<file path="config.mk">
export PLATFORM = asap7
export DESIGN_NAME = counter_bcd_modn
export DESIGN_NICKNAME = d
export VERILOG_FILES = /design/src/rtl/counter_bcd_modn.sv
export SDC_FILE = /design/constraint.sdc
export NUM_CORES = 1
export LEC_CHECK = 0
export ABC_AREA = 1
export BUFFER_PORTS_ARGS = -buffer_cell BUFx4_ASAP7_75t_R
export CORE_AREA = 0.8 0.8 8 6.1
export CORNER = TC
export DETAILED_ROUTE_END_ITERATION = 6
export DIE_AREA = 0 0 8.8 6.9
export PLACE_DENSITY = 0.63
export SLEW_MARGIN = 10
export SYNTH_ARGS = -nofsm -noshare
export SYNTH_HDL_FRONTEND = slang
export SYNTH_SLANG_ARGS = --single-unit
</file>
<file path="constraint.sdc">
# times in ps, capacitances in fF
create_clock -name clock -period 210 [get_ports clock]
set_clock_uncertainty 20 [all_clocks]
set_input_delay 21 -clock clock [delete_from_list [all_inputs] [get_ports clock]]
set_output_delay 21 -clock clock [all_outputs]
set_load 2 [all_outputs]
</file>
<file path="src/rtl/counter_bcd_modn.sv">
// Two-digit BCD down-counter stage with parametrised modulus (2..100),
// validated parallel load and cascade borrow (tc -> en of the next stage).
// Optional build macro: COUNTER_BCD_MODN_HOLD_EN -- saturate at 00 instead of
// wrapping to MODULUS-1 (tc still asserts at 00 as a "timer expired" flag).
module counter_bcd_modn #(
    parameter int unsigned MODULUS     = 60,
    parameter int unsigned RESET_VALUE = 0
) (
    input  logic       clock,
    input  logic       clearn,
    input  logic       loadn,
    input  logic       en,
    input  logic [7:0] data,
    output logic [3:0] digit_tens,
    output logic [3:0] digit_ones,
    output logic       tc,
    output logic       zero
);

    localparam int unsigned DIGIT_W = 4;
    localparam int unsigned BIN_W   = 8;

    // Highest count (MODULUS-1) and reset value, split into BCD digits.
    localparam logic [DIGIT_W-1:0] MAX_TENS = DIGIT_W'((MODULUS - 1) / 10);
    localparam logic [DIGIT_W-1:0] MAX_ONES = DIGIT_W'((MODULUS - 1) % 10);
    localparam logic [DIGIT_W-1:0] RST_TENS = DIGIT_W'(RESET_VALUE / 10);
    localparam logic [DIGIT_W-1:0] RST_ONES = DIGIT_W'(RESET_VALUE % 10);
    localparam logic [BIN_W-1:0]   MOD_BIN  = BIN_W'(MODULUS);
    localparam logic [DIGIT_W-1:0] NINE     = DIGIT_W'(9);

    // Reject illegal configurations at elaboration.
    if (MODULUS < 2 || MODULUS > 100) begin : g_bad_modulus
        $error("counter_bcd_modn: MODULUS must be in 2..100");
    end
    if (RESET_VALUE >= MODULUS) begin : g_bad_reset_value
        $error("counter_bcd_modn: RESET_VALUE must be below MODULUS");
    end

    logic [DIGIT_W-1:0] tens_q, tens_d;
    logic [DIGIT_W-1:0] ones_q, ones_d;
    logic [BIN_W-1:0]   load_bin;
    logic               load_ok;
    logic               digits_bad;

    // Load validation: both nibbles decimal and value inside the modulus range.
    always_comb begin
        load_bin = BIN_W'(data[7:4]) * BIN_W'(10) + BIN_W'(data[3:0]);
        load_ok  = (data[7:4] <= NINE) && (data[3:0] <= NINE) && (load_bin < MOD_BIN);
    end

    // Non-decimal digits can only appear if forced; next count recovers to MODULUS-1.
    always_comb begin
        digits_bad = (tens_q > NINE) || (ones_q > NINE);
    end

    // Next-count selection: load > count > hold (reset handled in the register).
    always_comb begin
        tens_d = tens_q;
        ones_d = ones_q;
        if (!loadn) begin
            if (load_ok) begin
                tens_d = data[7:4];
                ones_d = data[3:0];
            end else begin
                tens_d = MAX_TENS;
                ones_d = MAX_ONES;
            end
        end else if (en) begin
            if (digits_bad) begin
                tens_d = MAX_TENS;
                ones_d = MAX_ONES;
            end else if (ones_q != '0) begin
                ones_d = ones_q - DIGIT_W'(1);
            end else if (tens_q != '0) begin
                ones_d = NINE;
                tens_d = tens_q - DIGIT_W'(1);
            end else begin
`ifdef COUNTER_BCD_MODN_HOLD_EN
                tens_d = tens_q;
                ones_d = ones_q;
`else
                tens_d = MAX_TENS;
                ones_d = MAX_ONES;
`endif
            end
        end
    end

    // Digit registers with asynchronous reset to RESET_VALUE.
    always_ff @(posedge clock or negedge clearn) begin
        if (!clearn) begin
            tens_q <= RST_TENS;
            ones_q <= RST_ONES;
        end else begin
            tens_q <= tens_d;
            ones_q <= ones_d;
        end
    end

    // Registered digits out; zero and borrow follow them combinationally.
    always_comb begin
        digit_tens = tens_q;
        digit_ones = ones_q;
        zero       = (tens_q == '0) && (ones_q == '0);
        tc         = en & loadn & zero;
    end

endmodule

</file>
; After elaboration in Yosys (flattened, before gate mapping)
; Cells that the tools add are included.
[classes]
n_addsub = 3
multipliers = 1
magnitude_cmp = 5
eq_ne = 2
mux = 11
bitwise = 2
n_reduce_logical = 9
[ops]
columns = cell, count
row1 = 4-bit 2-to-1 mux, 11
row2 = 8-bit by 4-bit adder with 8-bit output, 1
row3 = "4-bit greater-than comparator, second input constant", 2
row4 = "4-bit less-or-equal comparator, second input constant", 2
row5 = 4-bit zero test, 2
row6 = "8-bit by 6-bit less-than comparator with 1-bit output, second input constant", 1
row7 = 4-bit nonzero test, 2
row8 = "4-bit by 1-bit subtractor with 4-bit output, second input constant", 2
row9 = "4-bit by 3-bit multiplier with 7-bit output, second input constant", 1
row10 = 1-bit logical AND, 3
row11 = "3-bit != test, second input constant", 1
row12 = 1-bit AND, 2
row13 = "2-bit by 1-bit != test with 1-bit output, second input constant", 1
row14 = 2-bit AND reduction, 1
row15 = 1-bit logical OR, 1
[word_totals]
register_bits = 8
in_bits = 12
out_inout_bits = 10
wordCells = 35

; Depth between registers and ports, before layout
; Gate-level depths: netlist of the first run.
[logic_depth]
word_depth = 6
mapped_depth = 7
ltp_nobuf = 6

; Worst setup path before layout of the first run
; No wires, ideal clock.
[synth_timing]
path_type = flip-flop to flip-flop
startpoint = register ones_q[1], in the netlist digit_ones[1]
endpoint = register tens_q[0], in the netlist digit_tens[0]
setup_ps = 28.0
t_arrival_ps = 200.1
t_required_ps = 162.0
setup_slack_ps = -38.1
stages_incl_launch_ff = 7
n_path_buf = 0
period_less_slack_ps = 248.1
cell_sequence = DFFASRHQNx1 -> AOI21x1 -> INVx2 -> NAND2x2 -> OAI21x1 -> NAND2x1 -> OAI21x1
[synth_between]
elab_chain_len = 5
elab_cells_between_ends = 8
classes_between = order compare (1) / eq/ne (1) / mux (3) / reduce/logical (3)
[synth_lines]
columns = item, line
row1 = start: declaration, 40  ; logic [DIGIT_W-1:0] ones_q, ones_d;
row2 = start signal: assignment, 96  ; ones_q <= ones_d;
row3 = 4-bit greater-than comparator, 53  ; digits_bad = (tens_q > NINE) || (ones_q > NINE);
row4 = 1-bit logical OR, 53
row5 = 4-bit 2-to-1 mux, 69  ; if (digits_bad) begin
row6 = 4-bit 2-to-1 mux, 68  ; end else if (en) begin
row7 = 4-bit 2-to-1 mux, 60  ; if (!loadn) begin
row8 = end signal: assignment, 95  ; tens_q <= tens_d;
row9 = end: declaration, 39  ; logic [DIGIT_W-1:0] tens_q, tens_d;
; Parallel ways exist; a longest one is shown, timed or not. The select of a mux whose other input is x is not followed.
; A chain may end at the register's enable or synchronous reset.

; Final worst setup path of the first run
[layout_timing]
startpoint = register tens_q[2], in the netlist digit_tens[2]
endpoint = output port tc
[layout_between]
elab_chain_len = 3
[layout_lines]
columns = item, line
row1 = 4-bit zero test, 104  ; zero = (tens_q == '0) && (ones_q == '0);
row2 = 1-bit logical AND, 104
row3 = 1-bit AND, 105  ; tc = en & loadn & zero;
row4 = end: declaration, 16  ; output logic tc,
; Every way passes these cells.

==> impl_results.md, run 1 <==
- Final hold viol count: 0
- Clock insertion delay at the later pin of the skew report: 38 ps
- Synthesis-stage register bit count: 8
- Post-synthesis to final-layout area growth: 74.90%
- TritonCTS clock tree: built
- Setup repair after global routing missed its margin: true
- Unique cell type count in the Yosys netlist: 27
- DRC Markers: 0
- Peak supply drop: 3.396 mV
- Setup Crit Path Kind: reg -> out
- Required time of the worst setup path: 169 ps
- Share of cells above drive strength 1: 0.5776
- Post-Synthesis Cell Area: 11.04 um^2
- Leak: 19.11 nW
- Final net count: 175
- Buf+Inv Stages, Crit Path: 1
- Maximum level of the CTS H-tree: 1
- Worst max-slew margin expressed relative to the limit: 0.7547
- Vias in the first global route: 1042
- Sequential fraction of the synthesis area: 0.2748
- Pin count of the biggest net entering global routing: 9
- Yosys warning total: 1
- Cell Chain, Critical Path: NAND3x1 -> NOR2x2 -> AND2x4 -> AND3x1 -> BUFx4f
- Count of antenna diodes in the layout: 0
- Total of buffers placed on input and output ports: 21
- Slew @ Worst Pin: 78.51 ps
- Worst slack, placed: -29.83 ps
- Post-placement cell count: 174
- Total power: 0.3715 mW
- Initial DRC Count: 22
- Commonest non-fill, non-tap cell in the layout: BUFx3
- Setup WS post-layout: -44.97 ps
- Chip Width: 8.800 um
- Total placed instance area: 16.15 um^2
- Clock Path Buffers: 2
- Mapped Avg Cell Area: 0.1254 um^2
- GRT Util Overall: 0.05858
- Number of cells on the worst hold path: 4
- Setup_tns: -406.0 ps
- Cell at the slowest stage of the critical path: DFFASRHQNx1
- Routed wire per std cell: 1.317 um
- Final Cycle Share: 1.214
- Result of the run: finished with violations
- Number of placement rows: 19
- Root Driver: BUFx2
- Clock input transition at the sequential cells of the worst setup and hold paths: 17 ps
- Routed wire length: 262 um
- Count of nets left with antenna violations after detail routing: 0
- Capturing element type of the critical path: primary output
- Count of boundary I/O pins: 22
- CP Data Arrival Time: 214 ps
- Initial core utilization: 0.2996
- Top library cells by usage in the layout, fill and taps aside: 32 x BUFx3, 14 x BUFx6f, 12 x BUFx4
- Sink Count: 8
- Placeable core region: 36.84 um^2
- Worst-case hold slack: 9.616 ps
- Half-perimeter wire length after detailed placement: 206.1 um
- Slowest Stage Delay on Critical Path: 72 ps
- Global-route wire length before repair: 454 um
- Detail-routed via count per cell: 5.307
- Crit path launch type: flop
- Height of the die: 6.900 um
- Final standard cell count with taps included and fillers excluded: 199
- Worst reg-to-reg path cell count: 6
- Cell area after layout: 19.30 um^2
- Power density over the cells: 19240 nW/um^2
- Worst-path maximum fanout: 3
- Number of buffers created by CTS: 3
- Number of pins with negative max-slew slack in the final report: 0
- Minimum clock period after layout: 255.0 ps
- DR vias: 1056
- Category of cells accounting for the largest share of critical-path delay: simple AND/OR/NAND/NOR gates
- # Max-Cap Violations: 0
- Utilization after layout: 0.5239
- Routability-driven placement congestion ratio: 0.5031
- Syn Inst Count: 88
- Die area: 60.72 um^2
- Instance count on the critical path: 5
- Hold Crit Class: in -> reg
- Violations in the final reports: negative setup slack
- Final Setup Violations: 16
- Number of detailed-route iterations in the first pass: 2
- Grt ovf: 0
- F_max: 3922 MHz
[per-layer routing]
layer | track usage | vias up | wire, um
M2 | 0.1419 | 570 | 112
M7 | 0 | - | 0
M4 | 0.01500 | 14 | 21
M5 | 0.02910 | 0 | 11
M3 | 0.1028 | 51 | 116
M1 | - | 421 | -
M6 | 0 | 0 | 0
[tightest hold or removal path: cells and delay by family]
kind / cells / cell delay [ps]
AO/OA/AOI/OAI: 1 / 9
buffers and inverters: 1 / 23
AND/OR/NAND/NOR: 2 / 29
[what timing repair did]
action | CTS | global route
pin swaps | 7 | 3
hold buffers | 5 | 0
setup endpoints to repair | 18 | 18
endpoints found under the hold margin | 10 | 0
resized for setup | 34 | 8
setup buffers | 16 | 2
[worst paths after layout]
path,startpoint,endpoint,slack (ps)
max,digit_tens[2]$_DFFE_PN0P_,tc,-45
min,data[5],digit_tens[1]$_DFFE_PN0P_,10
max reg2reg,digit_tens[2]$_DFFE_PN0P_,digit_tens[3]$_DFFE_PN0P_,-45
min reg2reg,digit_ones[2]$_DFFE_PN0P_,digit_ones[2]$_DFFE_PN0P_,71
max in group asynchronous,clearn,digit_ones[3]$_DFFE_PN0P_,144
min in group asynchronous,clearn,digit_tens[2]$_DFFE_PN0P_,12
[synthesized netlist by cell type, drive strengths merged]
library cell / number / share of area
TIEHI: 1 / 0.0040
INV: 15 / 0.078
NAND3: 2 / 0.029
NOR3: 1 / 0.015
NOR2: 12 / 0.10
AO21: 2 / 0.016
AOI21: 10 / 0.11
DFFASRHQN: 8 / 0.27
AND4: 3 / 0.029
XOR2: 1 / 0.015
NAND2: 10 / 0.090
OAI22: 1 / 0.013
AND2: 1 / 0.0079
BUF: 3 / 0.041
AND3: 5 / 0.040
XNOR2: 2 / 0.029
OA21: 2 / 0.018
OAI21: 8 / 0.085
OR2: 1 / 0.011
[cell type report]
class                      instances  area, um^2
clock buffer                       3      0.2187
fill                             184       17.54
inverter                          15       1.050
multi-input combinational         61       6.765
sequential                         8       3.033
tap                               38       1.108
tie                                8      0.3499
timing repair buffer              66       6.780
[cell families (layout without fill, tap and decap cells)]
group | Yosys count | count (layout) | synth area share
flops | 8 | 8 | 0.2748
buf+inv | 18 | 84 | 0.1189
simple gates | 35 | 35 | 0.3210
other cells | 1 | 8 | 0.003963
xor+xnor | 3 | 3 | 0.04359
compound gates | 23 | 23 | 0.2378
[flip-flops by register name, indices dropped and copies added (netlist names)]
signal and cells:
digit_ones 4, digit_tens 4
[where the power goes]
group | internal, mW | total, mW | leakage (nW) | switching, mW
registers | 0.0555 | 0.0654 | 1.37 | 0.00990
logic | 0.153 | 0.275 | 17.5 | 0.122
clock network | 0.0147 | 0.0308 | 0.205 | 0.0161
No activity file was read; power rests on OpenSTA's default activity.
==> inputs of run 2 (changes only) <==
--- a/config.mk
+++ b/config.mk
@@ -5,13 +5,13 @@
 export SDC_FILE = /design/constraint.sdc
 export NUM_CORES = 1
 export LEC_CHECK = 0
-export ABC_AREA = 1
+export ABC_AREA = 0
 export BUFFER_PORTS_ARGS = -buffer_cell BUFx4_ASAP7_75t_R
-export CORE_AREA = 0.8 0.8 8 6.1
+export CORE_AREA = 0.8 0.8 7.3 5.6
 export CORNER = TC
 export DETAILED_ROUTE_END_ITERATION = 6
-export DIE_AREA = 0 0 8.8 6.9
-export PLACE_DENSITY = 0.63
+export DIE_AREA = 0 0 8.1 6.4
+export PLACE_DENSITY = 0.65
 export SLEW_MARGIN = 10
 export SYNTH_ARGS = -nofsm -noshare
 export SYNTH_HDL_FRONTEND = slang
==> run 2 against run 1 <==
  * Critical path depth is the same
  * Maximum frequency is 6.8% lower
  * Combinational power shrank 8.7%
  * The run still ends with negative setup slack unresolved
  * Largest power group unchanged
  * Worst hold slack worse by 6.0 ps
  * Largest cell class unchanged
  * Clock-buffer cell count did not move
  * First-iteration DRC count increased by 130%
  * Synthesized cell count shrank 20%
  * Sequential power grew 6.1%
  * Critical endpoint unchanged
  * Non-clock buffer count down 9
  * Routed wire length shrank 9.5%
  * Sequential share of layout area up 2.6 points
  * Critical path type unchanged
==> impl_results.md, run 2 <==
- Result of the run: finished with violations (unchanged)
- Violations in the final reports: negative setup slack (unchanged)
- Cell area after layout: 16.52 um^2 (was 19.30 um^2)
- Half-perimeter wire length after detailed placement: 180.8 um (was 206.1 um)
- Combinational group share of total power: 0.715 (was 0.741)
- Total placed instance area: 13.88 um^2 (was 16.15 um^2)
- Sw Ratio: 0.3704 (was 0.3991)
- Top library cells by usage in the layout, fill and taps aside: 25 x BUFx3, 14 x BUFx4, 11 x BUFx6f (was 32 x BUFx3, 14 x BUFx6f, 12 x BUFx4)
- # Max-Cap Violations: 0 (unchanged)
- Maximum level of the CTS H-tree: 1 (unchanged)
- Slew @ Worst Pin: 40.06 ps (was 78.51 ps)
- Die area: 51.84 um^2 (was 60.72 um^2)
- GRT Util Overall: 0.06309 (was 0.05858)
- Post-synthesis to final-layout area growth: 83.04% (was 74.90%)
- Number of buffers created by CTS: 3 (unchanged)
- Height of the die: 6.400 um (was 6.900 um)
- DR vias: 908 (was 1056)
- Top post-synthesis cells by count: 13 x INVx1, 8 x DFFASRHQNx1, 6 x AO21x1 (was 11 x INVx1, 11 x NOR2x1, 10 x AOI21x1)
- Post-Synthesis Cell Area: 9.025 um^2 (was 11.04 um^2)
- Sink Count: 8 (unchanged)
- Internal Pwr Total: 0.2207 mW (was 0.2232 mW)
- Worst-path maximum fanout: 3 (unchanged)
- Capturing element type of the critical path: primary output (unchanged)
- NetSw: 0.1298 mW (was 0.1482 mW)
- Leading area contributor after synthesis: DFFASRHQNx1 (unchanged)
- Hold Crit Class: in -> reg (unchanged)
- Setup_tns: -324.9 ps (was -406.0 ps)
- DRC Markers: 0 (unchanged)
- Final Setup Violations: 12 (was 16)
- Detail-routed via count per cell: 5.405 (was 5.307)
- Commonest non-fill, non-tap cell in the layout: BUFx3 (unchanged)
- Final net count: 148 (was 175)
- Number of pins with negative max-slew slack in the final report: 0 (unchanged)
- Initial DRC Count: 51 (was 22)
- Fillers: 168 (was 184)
- Initial core utilization: 0.3034 (was 0.2996)
- Total power: 0.3505 mW (was 0.3715 mW)
- Peak supply drop: 3.755 mV (was 3.396 mV)
- Unique cell type count in the Yosys netlist: 25 (was 27)
- Setup WS post-layout: -63.60 ps (was -44.97 ps)
- Count of antenna diodes in the layout: 0 (unchanged)
- Slowest Stage Delay on Critical Path: 61 ps (was 72 ps)
- Clock input transition at the sequential cells of the worst setup and hold paths: 16 ps (was 17 ps)
- Placeable core region: 29.74 um^2 (was 36.84 um^2)
- Chip Width: 8.100 um (was 8.800 um)
- Count of boundary I/O pins: 22 (unchanged)
- Global-route wire length before repair: 413 um (was 454 um)
- Root Driver: BUFx2 (unchanged)
- Leak: 15.76 nW (was 19.11 nW)
- Part of the total power dissipated in the clock network: 0.087 (was 0.083)
- Pin count of the biggest net entering global routing: 9 (unchanged)
- Required time of the worst setup path: 169 ps (about the same)
- Final hold viol count: 0 (unchanged)
- Number of detailed-route iterations in the first pass: 3 (was 2)
- Total of buffers placed on input and output ports: 21 (unchanged)
- Share of cells above drive strength 1: 0.6045 (was 0.5776)
- Final standard cell count with taps included and fillers excluded: 168 (was 199)
- Count of nets left with antenna violations after detail routing: 0 (unchanged)
- Sequential fraction of the synthesis area: 0.3360 (was 0.2748)
- Top cells by area, synth: DFFASRHQNx1 34%, INVx1 6.3%, AO21x1 5.8% (was DFFASRHQNx1 27%, AOI21x1 11%, NOR2x1 8.7%)
- F_max: 3655 MHz (was 3922 MHz)
- Share of synthesized registers carrying an async set or reset: 1.000 (unchanged)
- Part of the total power dissipated in sequential elements: 0.198 (was 0.176)
- TritonCTS clock tree: built (unchanged)
- Final Cycle Share: 1.303 (was 1.214)
- Top-count cell post-synth: INVx1
- Routed wire length: 237 um (was 262 um)
- Power density over the cells: 21220 nW/um^2 (was 19240 nW/um^2)
- Routability-driven placement congestion ratio: 0.4835 (was 0.5031)
- CP Data Arrival Time: 233 ps (was 214 ps)
- Grt ovf: 0 (unchanged)
- Syn Inst Count: 70 (was 88)
- Cell type with the highest occurrence count on the critical path: AND3x4
- Setup repair after global routing missed its margin: true (unchanged)
- Mapped Avg Cell Area: 0.1289 um^2 (was 0.1254 um^2)
- Vias in the first global route: 929 (was 1042)
- Yosys warning total: 1 (unchanged)
- Clock insertion delay at the later pin of the skew report: 38 ps (about the same)
- Clock Path Buffers: 2 (unchanged)
- Routed wire per std cell: 1.411 um (was 1.317 um)
- Worst max-slew margin expressed relative to the limit: 0.8748 (was 0.7547)
- Cell Chain, Critical Path: AND4x1 -> AND2x2 -> AND3x4 -> AND3x4 -> BUFx6f (was NAND3x1 -> NOR2x2 -> AND2x4 -> AND3x1 -> BUFx4f)
- Setup Crit Path Kind: reg -> out (unchanged)
- Post-placement cell count: 147 (was 174)
- Number of placement rows: 17 (was 19)
- Cell at the slowest stage of the critical path: DFFASRHQNx1 (unchanged)
- Crit path launch type: flop (unchanged)
- Synthesis-stage register bit count: 8 (unchanged)
- Minimum clock period after layout: 273.6 ps (was 255.0 ps)
- Area share of the largest cell type after synthesis: 0.3360 (was 0.2748)
- Commonest register cell after synthesis: DFFASRHQNx1 (unchanged)
## run 2: changes by cell type in the layout (fill, tap and decap cells not counted), sizes merged, moves of 4 or more
cell and change:
NOR2 -10, NAND2 -6, BUF -9, AOI21 -6, AO21 +4, OAI21 -4
## run 2: logic make-up (layout without fill, tap and decap cells)
family / after synthesis / after routing / share of synthesized area
buffers and inverters: 16 / 73 / 0.1115
AND/OR/NAND/NOR: 18 / 18 / 0.1826
other: 1 / 8 / 0.004847
flip-flops: 8 / 8 / 0.3360
AO/OA/AOI/OAI: 27 / 27 / 0.3651
## run 2: area by class of cell
| cell class | instances | area, um^2 | share of cell area |
|---|---|---|---|
| Tap cell | 34 | 0.9914 | 0.06002 |
| Timing Repair Buffer | 57 | 5.774 | 0.3495 |
| Inverter | 13 | 0.7436 | 0.04501 |
| Clock buffer | 3 | 0.2187 | 0.01324 |
| Tie cell | 8 | 0.3499 | 0.02118 |
| Sequential cell | 8 | 3.033 | 0.1836 |
| Multi-Input combinational cell | 45 | 5.409 | 0.3275 |
## run 2: path summary, 6_finish.rpt
path / start / endpoint / slack [ps] / cells past startpoint
setup / recovery: digit_ones[0]$_DFFE_PN0P_ / tc / -64 / 5
min in group asynchronous: clearn / digit_tens[3]$_DFFE_PN0P_ / 13 / 4
hold / removal: en / digit_ones[3]$_DFFE_PN0P_ / 4 / 3
setup reg to reg: digit_tens[1]$_DFFE_PN0P_ / digit_tens[1]$_DFFE_PN0P_ / -33 / 6
max in group asynchronous: clearn / digit_ones[3]$_DFFE_PN0P_ / 143 / 4
hold reg to reg: digit_tens[3]$_DFFE_PN0P_ / digit_tens[3]$_DFFE_PN0P_ / 57 / 2
## run 2: what timing repair did
| action | in CTS | in global routing |
|---|---|---|
| hold buffers | 6 | 0 |
| gates resized for setup | 23 | 12 |
| pin swaps | 7 | 3 |
| setup buffers | 12 | 3 |
| endpoints found under the hold margin | 10 | 0 |
| setup endpoints to repair | 15 | 17 |
## run 2: power by group through the flow
| stage | clock, mW | combinational (mW) | sequential, mW |
|---|---|---|---|
| after global placement | 0 | 0.182 | 0.0753 |
| final | 0.0306 | 0.251 | 0.0694 |
| after global routing | 0.0330 | 0.262 | 0.0702 |
| after floorplan | 0 | 0.103 | 0.0805 |
| after detailed placement | 0 | 0.182 | 0.0755 |
| after CTS | 0.0304 | 0.242 | 0.0691 |
## run 2: per-layer routing
layer	track usage	part of all wire	routed length (um)
M2	0.1415	0.38	90
M7	0	0	0
M4	0.03733	0.11	27
M3	0.1167	0.47	112
M6	0	0	0
M5	0.01438	0.030	7
## run 2: stage by stage
stage            util  hold WS, ps  setup WS [ps]
6_report       0.5554        3.572         -63.60
4_1_cts        0.5490        2.709         -63.96
3_5_place_dp   0.4667        3.543         -41.52
5_1_grt        0.5554       0.7371         -70.28
3_3_place_gp   0.4667        3.371         -36.56
2_1_floorplan       -       -20.16         -33.04
## run 2: critical path, delay by kind of cell, from the launching register on
family,cells,cell delay [ps]
buffers and inverters,1,16
flip-flops,1,61
AND/OR/NAND/NOR,4,116
==> inputs of run 3 (changes only) <==
--- a/config.mk
+++ b/config.mk
@@ -7,10 +7,11 @@
 export LEC_CHECK = 0
 export ABC_AREA = 0
 export BUFFER_PORTS_ARGS = -buffer_cell BUFx4_ASAP7_75t_R
-export CORE_AREA = 0.8 0.8 7.3 5.6
+export CORE_AREA = 1.5 1.5 8 6.3
 export CORNER = TC
 export DETAILED_ROUTE_END_ITERATION = 6
-export DIE_AREA = 0 0 8.1 6.4
+export DIE_AREA = 0 0 9.5 7.8
+export MAX_ROUTING_LAYER = M5
 export PLACE_DENSITY = 0.65
 export SLEW_MARGIN = 10
 export SYNTH_ARGS = -nofsm -noshare
==> run 3 against run 2 <==
  * The run still ends with negative setup slack unresolved
  * Clock-buffer cell count unchanged
  * Register-to-register slack got worse by 11 ps
  * Flip-flop and latch count unchanged
  * Sequential share of layout area decreased by 0.63 points
  * Die area increased by 43%
  * Total power increased by 4.9%
  * Sequential power decreased by 0.6%
  * Global-route usage increased by 0.32 points
  * Final area increased by 3.5%
  * Worst hold slack got worse by 0.79 ps
  * Critical path depth unchanged
  * Highest routed layer unchanged
  * Core utilization increased by 2.0 points
  * Largest cell class unchanged
==> impl_results.md, run 3 (same netlist as run 2, synthesis figures left out) <==
- Result of the run: finished with violations (unchanged)
- Violations in the final reports: negative setup slack (unchanged)
- Total of buffers placed on input and output ports: 21 (unchanged)
- Sink Count: 8 (unchanged)
- Detail-routed via count per cell: 5.655 (was 5.405)
- Routed wire length: 288 um (was 237 um)
- Clock insertion delay at the later pin of the skew report: 39 ps (was 38 ps)
- Pin count of the biggest net entering global routing: 9 (unchanged)
- Critical Path Source: digit_ones[2]$_DFFE_PN0P_ (was digit_ones[0]$_DFFE_PN0P_)
- F_max: 3680 MHz (was 3655 MHz)
- Chip Width: 9.500 um (was 8.100 um)
- Count of antenna diodes in the layout: 0 (unchanged)
- Placeable core region: 29.74 um^2 (unchanged)
- Grt ovf: 0 (unchanged)
- Leak: 16.57 nW (was 15.76 nW)
- Utilization after layout: 0.5750 (was 0.5554)
- Setup repair after global routing missed its margin: true (unchanged)
- Setup Crit Path Kind: reg -> out (unchanged)
- Crit path launch type: flop (unchanged)
- CP Data Arrival Time: 231 ps (was 233 ps)
- Worst max-slew margin expressed relative to the limit: 0.8458 (was 0.8748)
- Worst-case register-to-register setup slack: -44 ps (was -33 ps)
- Total power: 0.3678 mW (was 0.3505 mW)
- # Max-Cap Violations: 0 (unchanged)
- Setup WS post-layout: -61.76 ps (was -63.60 ps)
- Commonest non-fill, non-tap cell in the layout: BUFx3 (unchanged)
- Cell at the slowest stage of the critical path: DFFASRHQNx1 (unchanged)
- Routability-driven placement congestion ratio: 0.5072 (was 0.4835)
- Final Setup Violations: 12 (unchanged)
- Power density over the cells: 21500 nW/um^2 (was 21220 nW/um^2)
- Maximum level of the CTS H-tree: 1 (unchanged)
- Count of nets left with antenna violations after detail routing: 0 (unchanged)
- Endpoint of the worst register-to-register path: digit_tens[0]$_DFFE_PN0P_ (was digit_tens[1]$_DFFE_PN0P_)
- Die area: 74.10 um^2 (was 51.84 um^2)
- Hold Crit Class: in -> reg (unchanged)
- Height of the die: 7.800 um (was 6.400 um)
- Cell type with the highest occurrence count on the critical path: AND3x4 (unchanged)
- Critical register-to-register path startpoint: digit_ones[2]$_DFFE_PN0P_ (was digit_tens[1]$_DFFE_PN0P_)
- Number of detailed-route iterations in the first pass: 2 (was 3)
- M3 Wirelength: 132 um (was 112 um)
- Worst-path maximum fanout: 2 (was 3)
- Required time of the worst setup path: 169 ps (about the same)
- Clock Path Buffers: 2 (unchanged)
- GRT Util Overall: 0.06631 (was 0.06309)
- Capturing element type of the critical path: primary output (unchanged)
- Initial DRC Count: 8 (was 51)
- Minimum clock period after layout: 271.8 ps (was 273.6 ps)
- Final Cycle Share: 1.294 (was 1.303)
- Slowest Stage Delay on Critical Path: 61 ps (about the same)
- Post-synthesis to final-layout area growth: 89.50% (was 83.04%)
- Initial core utilization: 0.3034 (unchanged)
- Count of boundary I/O pins: 22 (unchanged)
- DRC Markers: 0 (unchanged)
- Post-placement cell count: 147 (unchanged)
- Final hold viol count: 0 (unchanged)
- Share of cells above drive strength 1: 0.6286 (was 0.6045)
- Worst setup path endpoint: tc (unchanged)
- Number of pins with negative max-slew slack in the final report: 0 (unchanged)
- TritonCTS clock tree: built (unchanged)
- Fillers: 167 (was 168)
- Wire length on M4: 37 um (was 27 um)
- Half-perimeter wire length after detailed placement: 211.7 um (was 180.8 um)
- Slew @ Worst Pin: 49.36 ps (was 40.06 ps)
- Worst reg-to-reg path cell count: 6 (unchanged)
- Top library cells by usage in the layout, fill and taps aside: 30 x BUFx3, 15 x BUFx4, 10 x BUFx6f (was 25 x BUFx3, 14 x BUFx4, 11 x BUFx6f)
- Routed wire per std cell: 1.655 um (was 1.411 um)
- Global-route wire length before repair: 466 um (was 413 um)
- Root Driver: BUFx2 (unchanged)
- Number of buffers created by CTS: 3 (unchanged)
- Clock input transition at the sequential cells of the worst setup and hold paths: 16 ps (about the same)
- Detailed-routing wirelength on M2: 108 um (was 90 um)
- Vias in the first global route: 944 (was 929)
- Cell Chain, Critical Path: AND4x1 -> AND2x2 -> AND3x4 -> AND3x4 -> BUFx6f (unchanged)
- Peak supply drop: 4.415 mV (was 3.755 mV)
- Final standard cell count with taps included and fillers excluded: 174 (was 168)
- DR vias: 984 (was 908)
- Number of placement rows: 17 (unchanged)
- Final net count: 154 (was 148)
run 3: critical path, delay by kind of cell, from the launching register on:
kind | cells | cell delay [ps]
simple gates | 4 | 115
flops | 1 | 61
buf+inv | 1 | 16
run 3: final cells by class:
type | instances | area [um^2] | share of cell area
clock buffers | 3 | 0.2187 | 0.01279
multi-input cells | 45 | 5.468 | 0.3197
repair buffers | 63 | 6.284 | 0.3674
flip-flops and latches | 8 | 3.033 | 0.1773
well taps | 34 | 0.9914 | 0.05797
inverters | 13 | 0.7582 | 0.04433
tie cells | 8 | 0.3499 | 0.02046
run 3: worst min-delay path by stage:
stage | start | end | depth (start not counted)
floorplan | clearn | digit_ones[0]$_DFFE_PN0P_ | 0
global placement | clearn | digit_tens[3]$_DFFE_PN0P_ | 1
detailed placement | clearn | digit_tens[3]$_DFFE_PN0P_ | 1
CTS | en | digit_ones[3]$_DFFE_PN0P_ | 3
global route | en | digit_ones[3]$_DFFE_PN0P_ | 3
finish | en | digit_ones[3]$_DFFE_PN0P_ | 3
run 3: through the flow:
stage	TNS, ps	setup WS [ps]	instance area (um^2)	hold WS, ps
floorplan	-179.1	-33.04	9.550	-20.16
global placement	-245.0	-36.69	13.88	3.100
finish	-404.8	-61.76	17.10	2.778
global route	-474.4	-67.35	17.10	4.065
detailed placement	-274.4	-40.18	13.88	3.567
CTS	-323.2	-63.80	16.34	3.423
run 3: metal layers:
layer,up-vias,global-route usage,share of wire
M7,-,-,0
M4,11,0.02821,0.13
M2,516,0.1106,0.38
M1,377,-,-
M5,0,0.01296,0.035
M6,0,-,0
M3,80,0.09668,0.46
run 3: report_power, final:
group	internal [mW]	total, mW	switching, mW
logic	0.155	0.268	0.112
clock network	0.0146	0.0310	0.0164
registers	0.0609	0.0690	0.00807
total	0.231	0.368	0.137
run 3: repair_timing:
action	4_1_cts	5_1_grt
hold buffers	6	0
endpoints found under the setup margin	16	17
setup buffers	14	7
pin swaps	7	10
hold endpoints to repair	10	0
resized for setup	22	13
